The PDK used here is IHP SG13G2 with a modified .lib file: the timing, capacitance and power values were changed, while the .lef, .gds and wire RC files are unchanged. All results below are for the modified .lib, and differ from what the original PDK gives.

--- config.mk ---
export PLATFORM = ihp-sg13g2
export DESIGN_NAME = cfg_serial_tx_flat
export DESIGN_NICKNAME = d
export VERILOG_FILES = /design/src/rtl/cfg_serial_tx_if.sv /design/src/rtl/cfg_serial_tx.sv /design/src/flat_wrapper.sv
export SDC_FILE = /design/constraint.sdc
export NUM_CORES = 1
export LEC_CHECK = 0
export ABC_AREA = 1
export BUFFER_PORTS_ARGS = -buffer_cell sg13g2_buf_2
export CORE_MARGIN = 17
export CORE_UTILIZATION = 35
export DETAILED_ROUTE_END_ITERATION = 10
export LIB_FILES = /design/modified/sg13g2_stdcell_typ_1p20V_25C.lib
export PLACE_DENSITY = 0.6
export REMOVE_ABC_BUFFERS = 1
export SLEW_MARGIN = 25
export SYNTH_ARGS = -nofsm -noshare
export SYNTH_HDL_FRONTEND = slang
export SYNTH_SLANG_ARGS = --single-unit
--- constraint.sdc ---
create_clock -name i_mainclk -period 1.07 [get_ports i_mainclk]
set_input_delay 0.1605 -clock i_mainclk [delete_from_list [all_inputs] [get_ports i_mainclk]]
set_output_delay 0.1605 -clock i_mainclk [all_outputs]
set_load 0.01 [all_outputs]
--- src/rtl/cfg_serial_tx_if.sv ---
// Signal bundle between FPGA control logic / backend pins and cfg_serial_tx.
// master = the transmitter itself, slave = whoever drives start/ready and watches the link.
interface cfg_serial_tx_if #(
    parameter int FRAME_W = 5
);
    logic               i_start;
    logic [FRAME_W-1:0] i_cfg_word;
    logic               i_ready;
    logic               o_resetbAll;
    logic               o_sclk;
    logic               o_sdout;
    logic               o_busy;
    logic               o_done;
    logic               o_timeout;
    // Encoded FSM state: 0 IDLE, 1 RST_HOLD, 2 SHIFT, 3 WAIT_READY.
    logic [1:0]         dbg_state;

    modport master (
        input  i_start, i_cfg_word, i_ready,
        output o_resetbAll, o_sclk, o_sdout, o_busy, o_done, o_timeout, dbg_state
    );

    modport slave (
        output i_start, i_cfg_word, i_ready,
        input  o_resetbAll, o_sclk, o_sdout, o_busy, o_done, o_timeout, dbg_state
    );
endinterface

--- src/rtl/cfg_serial_tx.sv ---
// Backend configuration initiator: reset pulse, MSB-first serial gain frame, ready handshake.
// Handshake: i_start is a one-cycle request honoured only in IDLE; o_done / o_timeout report the outcome.
module cfg_serial_tx #(
    parameter int CLK_DIV       = 2,
    parameter int FRAME_W       = 5,
    parameter int RST_CYCLES    = 4,
    parameter int READY_TIMEOUT = 64
) (
    input  logic             i_mainclk,
    input  logic             i_reset,
    cfg_serial_tx_if.master  bus
);
    localparam int MAX_A = (CLK_DIV > RST_CYCLES) ? CLK_DIV : RST_CYCLES;
    localparam int MAX_B = (READY_TIMEOUT > FRAME_W) ? READY_TIMEOUT : FRAME_W;
    localparam int MAX_V = (MAX_A > MAX_B) ? MAX_A : MAX_B;
    localparam int CNT_W = $clog2(MAX_V + 1);

    typedef enum logic [1:0] {
        IDLE       = 2'd0,
        RST_HOLD   = 2'd1,
        SHIFT      = 2'd2,
        WAIT_READY = 2'd3
    } state_t;

    state_t             state, state_n;
    logic [CNT_W-1:0]   cnt, cnt_n;
    logic [CNT_W-1:0]   bit_cnt, bit_cnt_n;
    logic               phase, phase_n;
    logic [FRAME_W-1:0] shreg, shreg_n;
    logic [FRAME_W-1:0] sh_left;
    logic               sclk, sclk_n;
    logic               sdout, sdout_n;
    logic               resetb, resetb_n;
    logic               done, done_n;
    logic               timeout, timeout_n;

    assign sh_left = shreg << 1;

    always_ff @(posedge i_mainclk) begin
        if (i_reset) begin
            state   <= IDLE;
            cnt     <= '0;
            bit_cnt <= '0;
            phase   <= 1'b0;
            shreg   <= '0;
            sclk    <= 1'b0;
            sdout   <= 1'b0;
            resetb  <= 1'b0;
            done    <= 1'b0;
            timeout <= 1'b0;
        end else begin
            state   <= state_n;
            cnt     <= cnt_n;
            bit_cnt <= bit_cnt_n;
            phase   <= phase_n;
            shreg   <= shreg_n;
            sclk    <= sclk_n;
            sdout   <= sdout_n;
            resetb  <= resetb_n;
            done    <= done_n;
            timeout <= timeout_n;
        end
    end

    always_comb begin
        state_n   = state;
        cnt_n     = cnt;
        bit_cnt_n = bit_cnt;
        phase_n   = phase;
        shreg_n   = shreg;
        sclk_n    = sclk;
        sdout_n   = sdout;
        done_n    = 1'b0;
        timeout_n = timeout;

        case (state)
            IDLE: begin
                if (bus.i_start) begin
                    shreg_n   = bus.i_cfg_word;
                    timeout_n = 1'b0;
                    cnt_n     = '0;
                    state_n   = RST_HOLD;
                end
            end
            RST_HOLD: begin
                if (cnt == CNT_W'(RST_CYCLES - 1)) begin
                    // Present the MSB together with the first low sclk phase.
                    state_n   = SHIFT;
                    cnt_n     = '0;
                    bit_cnt_n = '0;
                    phase_n   = 1'b0;
                    sclk_n    = 1'b0;
                    sdout_n   = shreg[FRAME_W-1];
                end else begin
                    cnt_n = cnt + CNT_W'(1);
                end
            end
            SHIFT: begin
                if (cnt == CNT_W'(CLK_DIV - 1)) begin
                    cnt_n = '0;
                    if (!phase) begin
                        phase_n = 1'b1;
                        sclk_n  = 1'b1;
                    end else begin
                        phase_n = 1'b0;
                        sclk_n  = 1'b0;
                        if (bit_cnt == CNT_W'(FRAME_W - 1)) begin
                            state_n = WAIT_READY;
                            sdout_n = 1'b0;
                        end else begin
                            bit_cnt_n = bit_cnt + CNT_W'(1);
                            shreg_n   = sh_left;
                            sdout_n   = sh_left[FRAME_W-1];
                        end
                    end
                end else begin
                    cnt_n = cnt + CNT_W'(1);
                end
            end
            WAIT_READY: begin
                // Ready is checked before the limit so a last-cycle ready still succeeds.
                if (bus.i_ready) begin
                    done_n  = 1'b1;
                    cnt_n   = '0;
                    state_n = IDLE;
                end else if (cnt == CNT_W'(READY_TIMEOUT - 1)) begin
                    timeout_n = 1'b1;
                    cnt_n     = '0;
                    state_n   = IDLE;
                end else begin
                    cnt_n = cnt + CNT_W'(1);
                end
            end
            default: state_n = IDLE;
        endcase

        resetb_n = (state_n != RST_HOLD);
    end

    assign bus.o_resetbAll = resetb;
    assign bus.o_sclk      = sclk;
    assign bus.o_sdout     = sdout;
    assign bus.o_busy      = (state != IDLE);
    assign bus.o_done      = done;
    assign bus.o_timeout   = timeout;
    assign bus.dbg_state   = state;
endmodule

--- src/flat_wrapper.sv ---
// flat-port wrapper written by rule: the top's interface ports become plain ports
module cfg_serial_tx_flat 
#(
    parameter int CLK_DIV       = 2,
    parameter int FRAME_W       = 5,
    parameter int RST_CYCLES    = 4,
    parameter int READY_TIMEOUT = 64
)
  (i_mainclk, i_reset, bus_i_start, bus_i_cfg_word, bus_i_ready, bus_o_resetbAll, bus_o_sclk, bus_o_sdout, bus_o_busy, bus_o_done, bus_o_timeout, bus_dbg_state);
  cfg_serial_tx_if #(.FRAME_W(FRAME_W)) bus_i ();
  input  logic i_mainclk;
  input  logic i_reset;
  input wire logic [$bits(bus_i.i_start)-1:0] bus_i_start;
  input wire logic [$bits(bus_i.i_cfg_word)-1:0] bus_i_cfg_word;
  input wire logic [$bits(bus_i.i_ready)-1:0] bus_i_ready;
  output wire logic [$bits(bus_i.o_resetbAll)-1:0] bus_o_resetbAll;
  output wire logic [$bits(bus_i.o_sclk)-1:0] bus_o_sclk;
  output wire logic [$bits(bus_i.o_sdout)-1:0] bus_o_sdout;
  output wire logic [$bits(bus_i.o_busy)-1:0] bus_o_busy;
  output wire logic [$bits(bus_i.o_done)-1:0] bus_o_done;
  output wire logic [$bits(bus_i.o_timeout)-1:0] bus_o_timeout;
  output wire logic [$bits(bus_i.dbg_state)-1:0] bus_dbg_state;
  assign bus_i.i_start = bus_i_start;
  assign bus_i.i_cfg_word = bus_i_cfg_word;
  assign bus_i.i_ready = bus_i_ready;
  assign bus_o_resetbAll = bus_i.o_resetbAll;
  assign bus_o_sclk = bus_i.o_sclk;
  assign bus_o_sdout = bus_i.o_sdout;
  assign bus_o_busy = bus_i.o_busy;
  assign bus_o_done = bus_i.o_done;
  assign bus_o_timeout = bus_i.o_timeout;
  assign bus_dbg_state = bus_i.dbg_state;
  cfg_serial_tx #(.CLK_DIV(CLK_DIV), .FRAME_W(FRAME_W), .RST_CYCLES(RST_CYCLES), .READY_TIMEOUT(READY_TIMEOUT)) u_core (.i_mainclk(i_mainclk), .i_reset(i_reset), .bus(bus_i));
endmodule
--- ihp-sg13g2_excerpts/config.mk ---
# Some lines of ihp-sg13g2/config.mk
# A value set with ?= is a default, which the design's own settings replace.
export DONT_USE_CELLS += \
sg13g2_lgcp_1 \
sg13g2_sighold \
sg13g2_slgcp_1 \
sg13g2_dfrbp_2
export MIN_ROUTING_LAYER    ?= Metal2
export MAX_ROUTING_LAYER    ?= Metal5
--- ihp-sg13g2_excerpts/tech.lef ---
# Some lines of ihp-sg13g2/lef/sg13g2_tech.lef
LAYER Metal1
  TYPE ROUTING ;
  DIRECTION HORIZONTAL ;
  PITCH 0.42 ;
  WIDTH 0.16 ;
END Metal1
LAYER Metal2
  TYPE ROUTING ;
  DIRECTION VERTICAL ;
  PITCH 0.48 ;
  WIDTH 0.20 ;
END Metal2
LAYER Metal3
  TYPE ROUTING ;
  DIRECTION HORIZONTAL ;
  PITCH 0.42 ;
  WIDTH 0.20 ;
END Metal3
LAYER Metal4
  TYPE ROUTING ;
  DIRECTION VERTICAL ;
  PITCH 0.48 ;
  WIDTH 0.20 ;
END Metal4
LAYER Metal5
  TYPE ROUTING ;
  DIRECTION HORIZONTAL ;
  PITCH 0.42 ;
  WIDTH 0.20 ;
END Metal5
# Some lines of ihp-sg13g2/lef/sg13g2_stdcell.lef
SITE CoreSite
  CLASS CORE ;
  SIZE 0.48 BY 3.78 ;
END CoreSite
--- ihp-sg13g2_excerpts/setRC.tcl ---
# Some lines of ihp-sg13g2/setRC.tcl
# Resistance in kohm and capacitance in pF, per um of wire. Final timing uses extracted values instead.
set_layer_rc -layer Metal2 -resistance 2.53519E-03 -capacitance 1.69121E-04
set_layer_rc -layer Metal3 -resistance 1.54329E-03 -capacitance 1.82832E-04
set_layer_rc -layer Metal4 -resistance 6.31424E-04 -capacitance 1.66454E-04
set_layer_rc -layer Metal5 -resistance 6.84051E-04 -capacitance 8.57431E-05
set_wire_rc -signal -resistance 2.07259E-03 -capacitance 1.73072E-04
set_wire_rc -clock -resistance 2.48603E-03 -capacitance 1.44812E-04
--- ihp-sg13g2_excerpts/modified/cells.lib ---
/* modified .lib (not the original values) */
/* Excerpt of the modified library that the flow read. Cells: for some kinds of gate, the type with
   the most total area after synthesis of the first run. It also covers part of the worst setup path
   after layout of the first run. Delay tables are given for some arcs of that path, cut to the rows
   and columns near its slews and loads. The other tables are samples, cut to their first index
   points. Everything else is left out. */
/* /design/modified/sg13g2_stdcell_typ_1p20V_25C.lib (modified) */
library (sg13g2_stdcell_typ_1p20V_25C) {
  delay_model : table_lookup;
  capacitive_load_unit (1,pf);
  leakage_power_unit : "1pW";
  time_unit : "1ns";
  voltage_unit : "1V";
  input_threshold_pct_fall : 50;
  input_threshold_pct_rise : 50;
  nom_voltage : 1.2;
  output_threshold_pct_fall : 50;
  output_threshold_pct_rise : 50;
  slew_lower_threshold_pct_fall : 20;
  slew_lower_threshold_pct_rise : 20;
  slew_upper_threshold_pct_fall : 80;
  slew_upper_threshold_pct_rise : 80;
  power_lut_template (POWER_7x7ds1) {
    variable_1 : input_transition_time;
    variable_2 : total_output_net_capacitance;
  }
  lu_table_template (TIMING_DELAY_7x7ds1) {
    variable_1 : input_net_transition;
    variable_2 : total_output_net_capacitance;
  }
  power_lut_template (passive_POWER_7x1ds1) {
    variable_1 : input_transition_time;
  }
  cell (sg13g2_a21oi_1) {
    area : 9.072;
    cell_leakage_power : 45.7908;
    pin (Y) {
      direction : "output";
      function : "!((A1*A2)+B1)";
      max_capacitance : 0.3;
      internal_power () {
        related_pin : "B1";
        rise_power (POWER_7x7ds1) {
          index_1 ("0.0186, 0.0966, 0.174");
          index_2 ("0.001, 0.0234");
          values ( \
            "0.0019843, 0.00238021", \
            "0.00193171, 0.00216001", \
            "0.00206797, 0.00209228" \
          );
        }
      }
    }
    pin (A1) {
      direction : "input";
      capacitance : 0.00337559;
    }
    pin (A2) {
      direction : "input";
      capacitance : 0.00341543;
    }
    pin (B1) {
      direction : "input";
      capacitance : 0.00322368;
    }
  }
  cell (sg13g2_a21oi_2) {
    area : 14.5152;
    pin (Y) {
      direction : "output";
      function : "!((A1*A2)+B1)";
      max_capacitance : 0.6;
      timing () {
        related_pin : "A1";
        timing_sense : negative_unate;
        timing_type : combinational;
        cell_fall (TIMING_DELAY_7x7ds1) {
          index_1 ("0.0186, 0.0966, 0.174");
          index_2 ("0.001, 0.0468, 0.078");
          values ( \
            "0.0223786, 0.08285, 0.122651", \
            "0.0395088, 0.108909, 0.148997", \
            "0.0500125, 0.131743, 0.174139" \
          );
        }
      }
    }
    pin (A1) {
      direction : "input";
      capacitance : 0.0065106;
    }
    pin (A2) {
      direction : "input";
      capacitance : 0.00680991;
    }
    pin (B1) {
      direction : "input";
      capacitance : 0.00631692;
    }
  }
  cell (sg13g2_and2_1) {
    area : 9.072;
    cell_leakage_power : 121.097;
    pin (X) {
      direction : "output";
      function : "(A*B)";
      max_capacitance : 0.3;
      timing () {
        related_pin : "A";
        timing_sense : positive_unate;
        timing_type : combinational;
        cell_rise (TIMING_DELAY_7x7ds1) {
          index_1 ("0.0186, 0.0966, 0.174");
          index_2 ("0.001, 0.0234");
          values ( \
            "0.0503861, 0.102662", \
            "0.0748503, 0.127866", \
            "0.0909044, 0.144548" \
          );
        }
      }
    }
    pin (A) {
      direction : "input";
      capacitance : 0.00287309;
    }
    pin (B) {
      direction : "input";
      capacitance : 0.00286582;
    }
  }
  cell (sg13g2_buf_1) {
    area : 7.2576;
    pin (X) {
      direction : "output";
      function : "A";
      max_capacitance : 0.3;
      timing () {
        related_pin : "A";
        timing_sense : positive_unate;
        timing_type : combinational;
        cell_rise (TIMING_DELAY_7x7ds1) {
          index_1 ("0.0186, 0.0966, 0.174");
          index_2 ("0.001, 0.0234, 0.039");
          values ( \
            "0.0497009, 0.115315, 0.158891", \
            "0.0829743, 0.149228, 0.192875", \
            "0.103788, 0.170779, 0.214343" \
          );
        }
      }
    }
    pin (A) {
      direction : "input";
      capacitance : 0.00244446;
    }
  }
  cell (sg13g2_buf_4) {
    area : 14.5152;
    cell_leakage_power : 172.051;
    pin (X) {
      direction : "output";
      function : "A";
      max_capacitance : 1.2;
    }
    pin (A) {
      direction : "input";
      capacitance : 0.00399832;
    }
  }
  cell (sg13g2_dfrbpq_1) {
    area : 48.9888;
    cell_leakage_power : 214.417;
    pin (Q) {
      direction : "output";
      function : "IQ";
      max_capacitance : 0.3;
      timing () {
        related_pin : "CLK";
        timing_sense : non_unate;
        timing_type : rising_edge;
        cell_fall (TIMING_DELAY_7x7ds1) {
          index_1 ("0.0186, 0.0966");
          index_2 ("0.001, 0.0234");
          values ( \
            "0.118799, 0.161021", \
            "0.147758, 0.190077" \
          );
        }
      }
    }
    pin (CLK) {
      direction : "input";
      capacitance : 0.00307434;
      internal_power () {
        rise_power (passive_POWER_7x1ds1) {
          index_1 ("0.0186, 0.0966, 0.174");
          values ( \
            "0.0110468, 0.0106605, 0.0106869" \
          );
        }
      }
    }
    pin (D) {
      direction : "input";
      capacitance : 0.00157578;
    }
    pin (RESET_B) {
      direction : "input";
      capacitance : 0.00564619;
    }
    ff (IQ,IQN) {
      clear : "RESET_B'";
      clocked_on : "CLK";
      next_state : "D";
    }
  }
  cell (sg13g2_inv_1) {
    area : 5.4432;
    cell_leakage_power : 51.6626;
    pin (Y) {
      direction : "output";
      function : "!(A)";
      max_capacitance : 0.3;
      timing () {
        related_pin : "A";
        timing_sense : negative_unate;
        timing_type : combinational;
        cell_rise (TIMING_DELAY_7x7ds1) {
          index_1 ("0.0186, 0.0966, 0.174");
          index_2 ("0.001, 0.0234");
          values ( \
            "0.0141896, 0.0585789", \
            "0.027485, 0.0878915", \
            "0.0341269, 0.111111" \
          );
        }
      }
    }
    pin (A) {
      direction : "input";
      capacitance : 0.00266673;
    }
  }
  cell (sg13g2_nand2_1) {
    area : 7.2576;
    cell_leakage_power : 67.4338;
    pin (Y) {
      direction : "output";
      function : "!(A*B)";
      max_capacitance : 0.3;
    }
    pin (A) {
      direction : "input";
      capacitance : 0.00320338;
    }
    pin (B) {
      direction : "input";
      capacitance : 0.00330571;
    }
  }
  cell (sg13g2_nand2_2) {
    area : 10.8864;
    pin (Y) {
      direction : "output";
      function : "!(A*B)";
      max_capacitance : 0.6;
      timing () {
        related_pin : "B";
        timing_sense : negative_unate;
        timing_type : combinational;
        cell_fall (TIMING_DELAY_7x7ds1) {
          index_1 ("0.0186, 0.0966");
          index_2 ("0.001, 0.0468");
          values ( \
            "0.0321982, 0.127858", \
            "0.0550613, 0.163347" \
          );
        }
      }
    }
    pin (A) {
      direction : "input";
      capacitance : 0.0062067;
    }
    pin (B) {
      direction : "input";
      capacitance : 0.00634157;
    }
  }
  cell (sg13g2_nor2_1) {
    area : 7.2576;
    cell_leakage_power : 54.7295;
    pin (Y) {
      direction : "output";
      function : "!(A+B)";
      max_capacitance : 0.3;
      internal_power () {
        related_pin : "B";
        rise_power (POWER_7x7ds1) {
          index_1 ("0.0186, 0.0966, 0.174");
          index_2 ("0.001, 0.0234");
          values ( \
            "0.0023832, 0.00282896", \
            "0.0022942, 0.00255872", \
            "0.00245861, 0.00253512" \
          );
        }
      }
    }
    pin (A) {
      direction : "input";
      capacitance : 0.00234132;
    }
    pin (B) {
      direction : "input";
      capacitance : 0.00224768;
    }
  }
  cell (sg13g2_nor3_2) {
    area : 16.3296;
    pin (Y) {
      direction : "output";
      function : "!(A+B+C)";
      max_capacitance : 0.6;
      timing () {
        related_pin : "C";
        timing_sense : negative_unate;
        timing_type : combinational;
        cell_rise (TIMING_DELAY_7x7ds1) {
          index_1 ("0.0186, 0.0966, 0.174");
          index_2 ("0.001, 0.0468, 0.078");
          values ( \
            "0.0393532, 0.215497, 0.332145", \
            "0.0590983, 0.240413, 0.357671", \
            "0.0712224, 0.266431, 0.38364" \
          );
        }
      }
    }
    pin (A) {
      direction : "input";
      capacitance : 0.00443496;
    }
    pin (B) {
      direction : "input";
      capacitance : 0.00442889;
    }
    pin (C) {
      direction : "input";
      capacitance : 0.00429032;
    }
  }
  cell (sg13g2_o21ai_1) {
    area : 9.072;
    cell_leakage_power : 89.9144;
    pin (Y) {
      direction : "output";
      function : "!((A1+A2)*B1)";
      max_capacitance : 0.3;
      timing () {
        related_pin : "A1";
        timing_sense : negative_unate;
        timing_type : combinational;
        cell_rise (TIMING_DELAY_7x7ds1) {
          index_1 ("0.0186, 0.0966, 0.174");
          index_2 ("0.001, 0.0234");
          values ( \
            "0.0728572, 0.243753", \
            "0.10393, 0.279075", \
            "0.124134, 0.309304" \
          );
        }
      }
    }
    pin (A1) {
      direction : "input";
      capacitance : 0.00289953;
    }
    pin (A2) {
      direction : "input";
      capacitance : 0.00287292;
    }
    pin (B1) {
      direction : "input";
      capacitance : 0.00276028;
    }
  }
  cell (sg13g2_tiehi) {
    area : 7.2576;
    cell_leakage_power : 45.2916;
    pin (L_HI) {
      direction : "output";
      function : "1";
    }
  }
}
(results with the modified .lib)
## The excerpt's cells in the synthesized netlist of the first run

Instances and area:

| cell type | count | total area (µm²) |
|---|---|---|
| dfrbpq_1 | 26 | 1273.7 |
| a21oi_1 | 36 | 326.6 |
| nor2_1 | 36 | 261.3 |
| inv_1 | 32 | 174.2 |
| nand2_1 | 12 | 87.1 |
| nor3_2 | 3 | 49.0 |
| a21oi_2 | 2 | 29.0 |
| buf_4 | 2 | 29.0 |
| and2_1 | 3 | 27.2 |
| nand2_2 | 1 | 10.9 |
| o21ai_1 | 1 | 9.1 |
| buf_1 | 1 | 7.3 |
| tiehi | 1 | 7.3 |
| types not in the excerpt (13) | 44 | 446.2 |
| total | 200 | 2737.8 |

## Cell delays on the worst setup path of the routed design of the first run

With extracted wires. A load is pins plus wire; the timer also models wire resistance, so a delay can differ from the table's value at that load.

- Kind: flip-flop to flip-flop
- Clock arrival at the launching flip-flop: 0.1972 ns

Arc by arc:

| cell type | arc | edges | wire delay to the input (ns) | slew at the input (ns) | load (pF) | arc delay (ns) |
|---|---|---|---|---|---|---|
| dfrbpq_1 | CLK to Q | rise to fall | 0.0000 | 0.0493 | 0.0144 | 0.1553 |
| nor2_2 | A to Y | fall to rise | 0.0002 | 0.0402 | 0.0075 | 0.0560 |
| nand2_2 | B to Y | rise to fall | 0.0001 | 0.0429 | 0.0113 | 0.0617 |
| nor3_2 | C to Y | fall to rise | 0.0001 | 0.0460 | 0.0233 | 0.1328 |
| a21oi_2 | A1 to Y | rise to fall | 0.0003 | 0.1497 | 0.0140 | 0.0688 |
| nor2_2 | A to Y | fall to rise | 0.0002 | 0.0480 | 0.0178 | 0.0853 |
| buf_1 | A to X | rise to rise | 0.0003 | 0.0786 | 0.0288 | 0.1562 |
| a21oi_1 | A1 to Y | rise to fall | 0.0002 | 0.1233 | 0.0036 | 0.0548 |
| inv_1 | A to Y | fall to rise | 0.0000 | 0.0364 | 0.0049 | 0.0255 |
| a21oi_1 | A2 to Y | rise to fall | 0.0000 | 0.0210 | 0.0025 | 0.0315 |

- Arrival time: 1.0266 ns
- Required time: 1.1877 ns
- Setup slack: 0.1611 ns

(results with the modified .lib)
==> impl_metrics.py, run 1 <==
metrics = {
    "pwr": {
        "swShare_pct": 16.7,
        "p_int_uw": 1540,
        "leakage_uw": 0.197,
        "power_uw": 1860,
        "switchingPower_uw": 310,
        "seq_power_share_pct": 72.7,
        "clkPwrFrac_pct": 21.0,
        "p_per_area_nw_per_um2": 584,
        "ir_drop_mv": 4.20,
        "combPwrFrac_pct": 6.2,
    },
    "clock_network": {
        "cts.sinks": 26,
        "hold_buffers": 0,
        "ctsResizeCount": 0,
        "worstSkewPairLatency_ns": 0.20,
        "clock_path_buffers": 2,
        "clockRootBuffer": "buf_4",
        "cts_buffers": 5,
        "cts_setup_buffers": 0,
        "clk_pin_slew_ns": 0.05,
        "htreeDepth": 2,
        "cts_tree": "built",
    },
    "drt": {
        "via_per_inst": 5.18,
        "drtPass1Iterations": 4,
        "top_layer_used": "Metal4",
        "wl_metal3_um": 2010,
        "ant_nets": 0,
        "drc": 0,
        "num_vias": 1316,
        "wl_um": 4440,
        "wl_metal2_um": 2400,
        "drt-wirelength-per-cell_um": 17.5,
        "drt_iter0_drc": 58,
        "wl_metal4_um": 27,
    },
    "layout": {
        "multi_input_area_um2": 1220,
        "num_antenna_cells": 0,
        "final_nets": 263,
        "regArea_um2": 1270,
        "areaGrowthSynthToFinish_pct": 16.0,
        "final_cell_mix": "nor2_1 (36), a21oi_1 (36), inv_1 (32)",
        "nFillCells": 480,
        "drive_gt1_share_pct": 15.0,
    },
    "sta": {
        "fmax_mhz": 1100,
        "finalHoldViolCount": 0,
        "fin_skew_ns": 0.00331,
        "drv_fanout": 0,
        "rsz0062_at_grt": "no",
        "finalSetupTns_ns": 0,
        "setup_violations": 0,
        "post-route-min-period_ns": 0.909,
        "max_slew_margin_pct": 89.9,
        "drv_slew": 0,
        "finalCritPeriodShare_pct": 84.9,
        "worstMarginPinSlew_ns": 0.252,
    },
    "grt": {
        "grt.overflow.total": 0,
        "grt_max_degree": 9,
        "grt_pass1_vias": 1331,
        "grt_util_all_layers_pct": 4.28,
        "grt_pass1_wl_um": 7390,
        "antenna_found_initial": 0,
    },
    "place": {
        "dpl.hpwl_um": 3520,
        "io_buffers": 16,
        "globalplace.congestion": 0.487,
    },
    "die": {
        "ioPinCount": 17,
        "tap_cells": 0,
        "start_util_pct": 37.5,
        "core_area_um2": 7300,
        "dieArea_um2": 15000,
        "fp-row-count": 22,
        "die_y_um": 122,
        "die_w_um": 122,
    },
    "critical_path": {
        "path_cells": "nor2_2 -> nand2_2 -> nor3_2 -> a21oi_2 -> nor2_2 -> buf_1 -> a21oi_1 -> inv_1 -> a21oi_1",
        "critPathMaxStageDelay_ns": 0.16,
        "crit_slowest_cell": "dfrbpq_1",
        "crit_type": "register to register",
        "worstPathArrival_ns": 1.03,
        "rr_worst_depth": 9,
        "critPathLaunchType": "register",
        "worstPathRequired_ns": 1.19,
        "end_kind": "register",
        "crit_fanout": 6,
    },
    "logic_synthesis": {
        "netlist_top_cells_area": "dfrbpq_1 (47%), a21oi_1 (12%), nor2_1 (9.5%)",
        "synth_top_area_cell": "dfrbpq_1",
        "synthCells": 200,
        "ys_types": 26,
        "synth_warnings": 1,
        "avgSynthCellArea_um2": 13.7,
        "synth_top_area_share_pct": 46.5,
        "synth-seq-cells": 26,
        "synth_area_um2": 2740,
        "yosysSeqAreaShare_pct": 46.5,
    },
    "worst_hold_path": {
        "hold_class": "input pin to register",
        "hold_depth": 2,
    },
    "flow_run": {
        "drv_cap": 0,
    },
    "status": {
        "status": "finished clean",
    },
}
==> worst paths after layout <==
| check | startpoint | end | slack (ns) |
|---|---|---|---|
| setup / recovery | u_core.cnt[3] | u_core.bit_cnt[6] | 0.16 |
| hold / removal | i_reset | u_core.bit_cnt[5] | 0.11 |
| setup reg to reg | u_core.cnt[3] | u_core.bit_cnt[6] | 0.16 |
| hold reg to reg | u_core.bit_cnt[0] | u_core.bit_cnt[0] | 0.22 |
==> kinds of logic after synthesis <==
kind of cell | share of synthesized area, %
other | 0.265
buffers and inverters | 8.75
and+or+nand+nor | 29.4
AOI/OAI and AO/OA | 15.0
DFF | 46.5
==> registers in the layout (all words and copies together), names as in the netlist <==
register,cells
u_core.bit_cnt,7
u_core.bus.dbg_state,2
u_core.bus.o_done,1
u_core.bus.o_resetbAll,1
u_core.bus.o_sclk,1
u_core.bus.o_sdout,1
u_core.bus.o_timeout,1
u_core.cnt,7
u_core.shreg,5
==> cell type report <==
cell class              count  share of cell area (%)
repair buffers             26                    6.85
tie cells                  26                    5.94
multi-input cells         135                    38.3
flip-flops and latches     26                    40.1
inverters                  34                    5.94
clock buffers               7                    2.86
==> power by group through the flow <==
stage | clock network, uW | registers [uW] | logic [uW]
2_1_floorplan | 0 | 1370 | 72.1
3_3_place_gp | 0 | 1370 | 116
3_5_place_dp | 0 | 1370 | 117
4_1_cts | 411 | 1350 | 117
5_1_grt | 445 | 1350 | 134
6_report | 390 | 1350 | 116
==> metal layers <==
| layer | track usage, % | vias to the layer above |
|---|---|---|
| Metal5 | 0 | - |
| Metal4 | 0 | 0 |
| Metal3 | 7.05 | 7 |
| Metal2 | 10.5 | 559 |
| Metal1 | - | 750 |
==> synth_stat cells (all sizes together) <==
master	instances
nor3	21
a221oi	1
inv	34
and2	3
a21oi	38
nand3	2
dlygate4sd2	1
dfrbpq	26
and3	1
tiehi	1
a22oi	3
nor2	40
o21ai	1
nand2b	1
nand2	13
nor2b	9
buf	3
nor4	2
==> through the flow <==
stage,instances,area [um^2],hold slack (ns),worst slack (ns),util [%]
after floorplan,221,2870,0.198,0.122,-
after global placement,247,3090,0.208,0.142,42.3
after detailed placement,247,3090,0.213,0.154,42.3
after CTS,254,3180,0.104,0.139,43.5
after global routing,254,3180,0.0935,0.0455,43.5
final,254,3180,0.110,0.161,43.5
==> critical path, delay by kind of cell (launching register included) <==
kind | cells | cell delay (ns)
flip-flops | 1 | 0.16
AO/OA/AOI/OAI | 3 | 0.15
buffers and inverters | 2 | 0.19
AND/OR/NAND/NOR | 4 | 0.34
Power figures use the tool's default switching activity.
==> run 2, diff against run 1 <==
- PLACE_DENSITY: 0.6 -> 0.62
- clock period: 1.07 -> 0.8 ns (I/O delays scaled with it)
(results with the modified .lib)
==> impl_metrics.py, run 2 (same netlist as run 1, synthesis figures left out) <==
metrics = {
    "pwr": {
        "switchingPower_uw": 433,
        "seq_power_share_pct": 71.5,
        "combPwrFrac_pct": 7.7,
        "p_per_area_nw_per_um2": 687,
        "p_int_uw": 2090,
        "swShare_pct": 17.1,
        "ir_drop_mv": 4.30,
        "clkPwrFrac_pct": 20.8,
        "leakage_uw": 0.173,
    },
    "place": {
        "dpl.hpwl_um": 3860,
        "place_ws_ns": -0.0180,
        "io_buffers": 16,
        "dp.cells": 278,
        "globalplace.congestion": 0.481,
    },
    "drt": {
        "drt-wirelength-per-cell_um": 16.8,
        "drtPass1Iterations": 4,
        "wl_um": 4930,
        "num_vias": 1429,
        "drc": 0,
        "drt_iter0_drc": 57,
        "ant_nets": 0,
        "via_per_inst": 4.88,
    },
    "layout": {
        "instances_no_fill": 293,
        "nFillCells": 469,
        "final_cell_mix": "buf_1 (38), a21oi_1 (32), inv_1 (31)",
        "reg.largest.list": "u_core.bit_cnt: 7 flops, u_core.cnt: 7 flops, u_core.shreg: 5 flops",
        "final_nets": 302,
        "num_antenna_cells": 0,
        "drive_gt1_share_pct": 28.0,
        "areaGrowthSynthToFinish_pct": 34.4,
        "final_common_cell": "buf_1",
    },
    "critical_path": {
        "cpMostUsedCell": "nor3_2",
        "cp_top_family": "simple AND/OR/NAND/NOR gates",
        "worstPathRequired_ns": 0.91,
        "critPathLaunchType": "register",
        "cp_num_buf_inv": 1,
        "critPathMaxStageDelay_ns": 0.15,
        "end_kind": "register",
        "crit_type": "register to register",
        "worstPathArrival_ns": 0.93,
        "path_cells": "nand2b_2 -> nor3_2 -> a21oi_2 -> nor3_2 -> buf_8 -> nand2_1 -> a21oi_1",
        "crit_slowest_cell": "dfrbpq_2",
        "crit_fanout": 7,
    },
    "sta": {
        "rsz0062_at_grt": "yes",
        "fin_skew_ns": 0.00186,
        "drv_fanout": 0,
        "max_slew_margin_pct": 93.3,
        "setup_ws_ns": -0.0122,
        "finalHoldViolCount": 0,
        "worstMarginPinSlew_ns": 0.169,
        "drv_slew": 0,
        "post-route-min-period_ns": 0.812,
        "finalCritPeriodShare_pct": 102,
        "setup_violations": 6,
        "fmax_mhz": 1230,
    },
    "grt": {
        "grt_util_all_layers_pct": 4.77,
        "grt_pass1_vias": 1495,
        "grt_pass1_wl_um": 8370,
        "grt.overflow.total": 0,
        "antenna_found_initial": 0,
        "grt_max_degree": 9,
    },
    "clock_network": {
        "htreeDepth": 2,
        "cts_tree": "built",
        "cts_buffers": 5,
        "clockRootBuffer": "buf_4",
        "clk_pin_slew_ns": 0.05,
        "cts.sinks": 26,
        "clock_path_buffers": 2,
        "worstSkewPairLatency_ns": 0.20,
    },
    "die": {
        "core_area_um2": 7300,
        "die_y_um": 122,
        "tap_cells": 0,
        "dieArea_um2": 15000,
        "start_util_pct": 37.5,
        "ioPinCount": 17,
        "die_w_um": 122,
        "fp-row-count": 22,
    },
    "worst_hold_path": {
        "hold_class": "input pin to register",
    },
    "status": {
        "violations": "negative setup slack",
        "status": "complete, but fails checks",
    },
    "flow_run": {
        "drv_cap": 0,
    },
}
## run 2: cell type report
cell class | count | area, um^2 | area share [%]
multi-input combinational | 135 | 1330 | 36.1
sequential | 26 | 1290 | 35.0
timing repair buffer | 65 | 593 | 16.1
inverter | 34 | 191 | 5.18
tie | 26 | 189 | 5.13
clock buffer | 7 | 90.7 | 2.47
## run 2: power groups by stage
stage               Combinational [uW]  Clock [uW]  Sequential, uW
detailed placement                 182           0            1830
global route                       227         605            1810
floorplan                         96.4           0            1830
global placement                   180           0            1830
CTS                                183         549            1800
finish                             195         525            1810
## run 2: through the flow
stage	power [uW]	instance area (um^2)	hold WS (ns)	utilization, %	TNS (ns)
2_1_floorplan	1920	2870	0.157	-	-1.34
3_3_place_gp	2010	3390	0.209	46.5	0
3_5_place_dp	2010	3390	0.213	46.5	-0.0488
4_1_cts	2530	3560	0.0601	48.7	-0.0906
5_1_grt	2640	3680	0.0610	50.4	-0.824
6_report	2530	3680	0.0712	50.4	-0.0433
## run 2: path summary, 6_finish.rpt
check | start | end | slack, ns | cells past startpoint
max | u_core.cnt[2] | u_core.bit_cnt[2] | -0.01 | 7
min | bus_i_ready | u_core.bus.o_done | 0.07 | 3
max reg2reg | u_core.cnt[2] | u_core.bit_cnt[2] | -0.01 | 7
min reg2reg | u_core.shreg[2] | u_core.shreg[2] | 0.22 | 2
## run 2: worst reg2reg max path, stage delays in order, from the launching register on
cell and delay [ns]:
dfrbpq_2 0.15, nand2b_2 0.11, nor3_2 0.11, a21oi_2 0.06, nor3_2 0.10, buf_8 0.11, nand2_1 0.05, a21oi_1 0.04
## run 2: repair_timing
| action | 4_1_cts | 5_1_grt |
|---|---|---|
| pin swaps | 10 | 13 |
| gates cloned | 0 | 0 |
| hold buffers | 0 | 0 |
| resized for setup | 10 | 27 |
| setup buffers | 4 | 4 |
| setup endpoints to repair | 12 | 24 |
## run 2: metal layers
metal	share of wire [%]	routed length (um)	vias to the layer above	track usage, %
Metal4	1.4	70	0	0
Metal5	0	0	-	0
Metal2	58	2860	586	12.7
Metal1	-	-	831	-
Metal3	41	2000	12	7.12
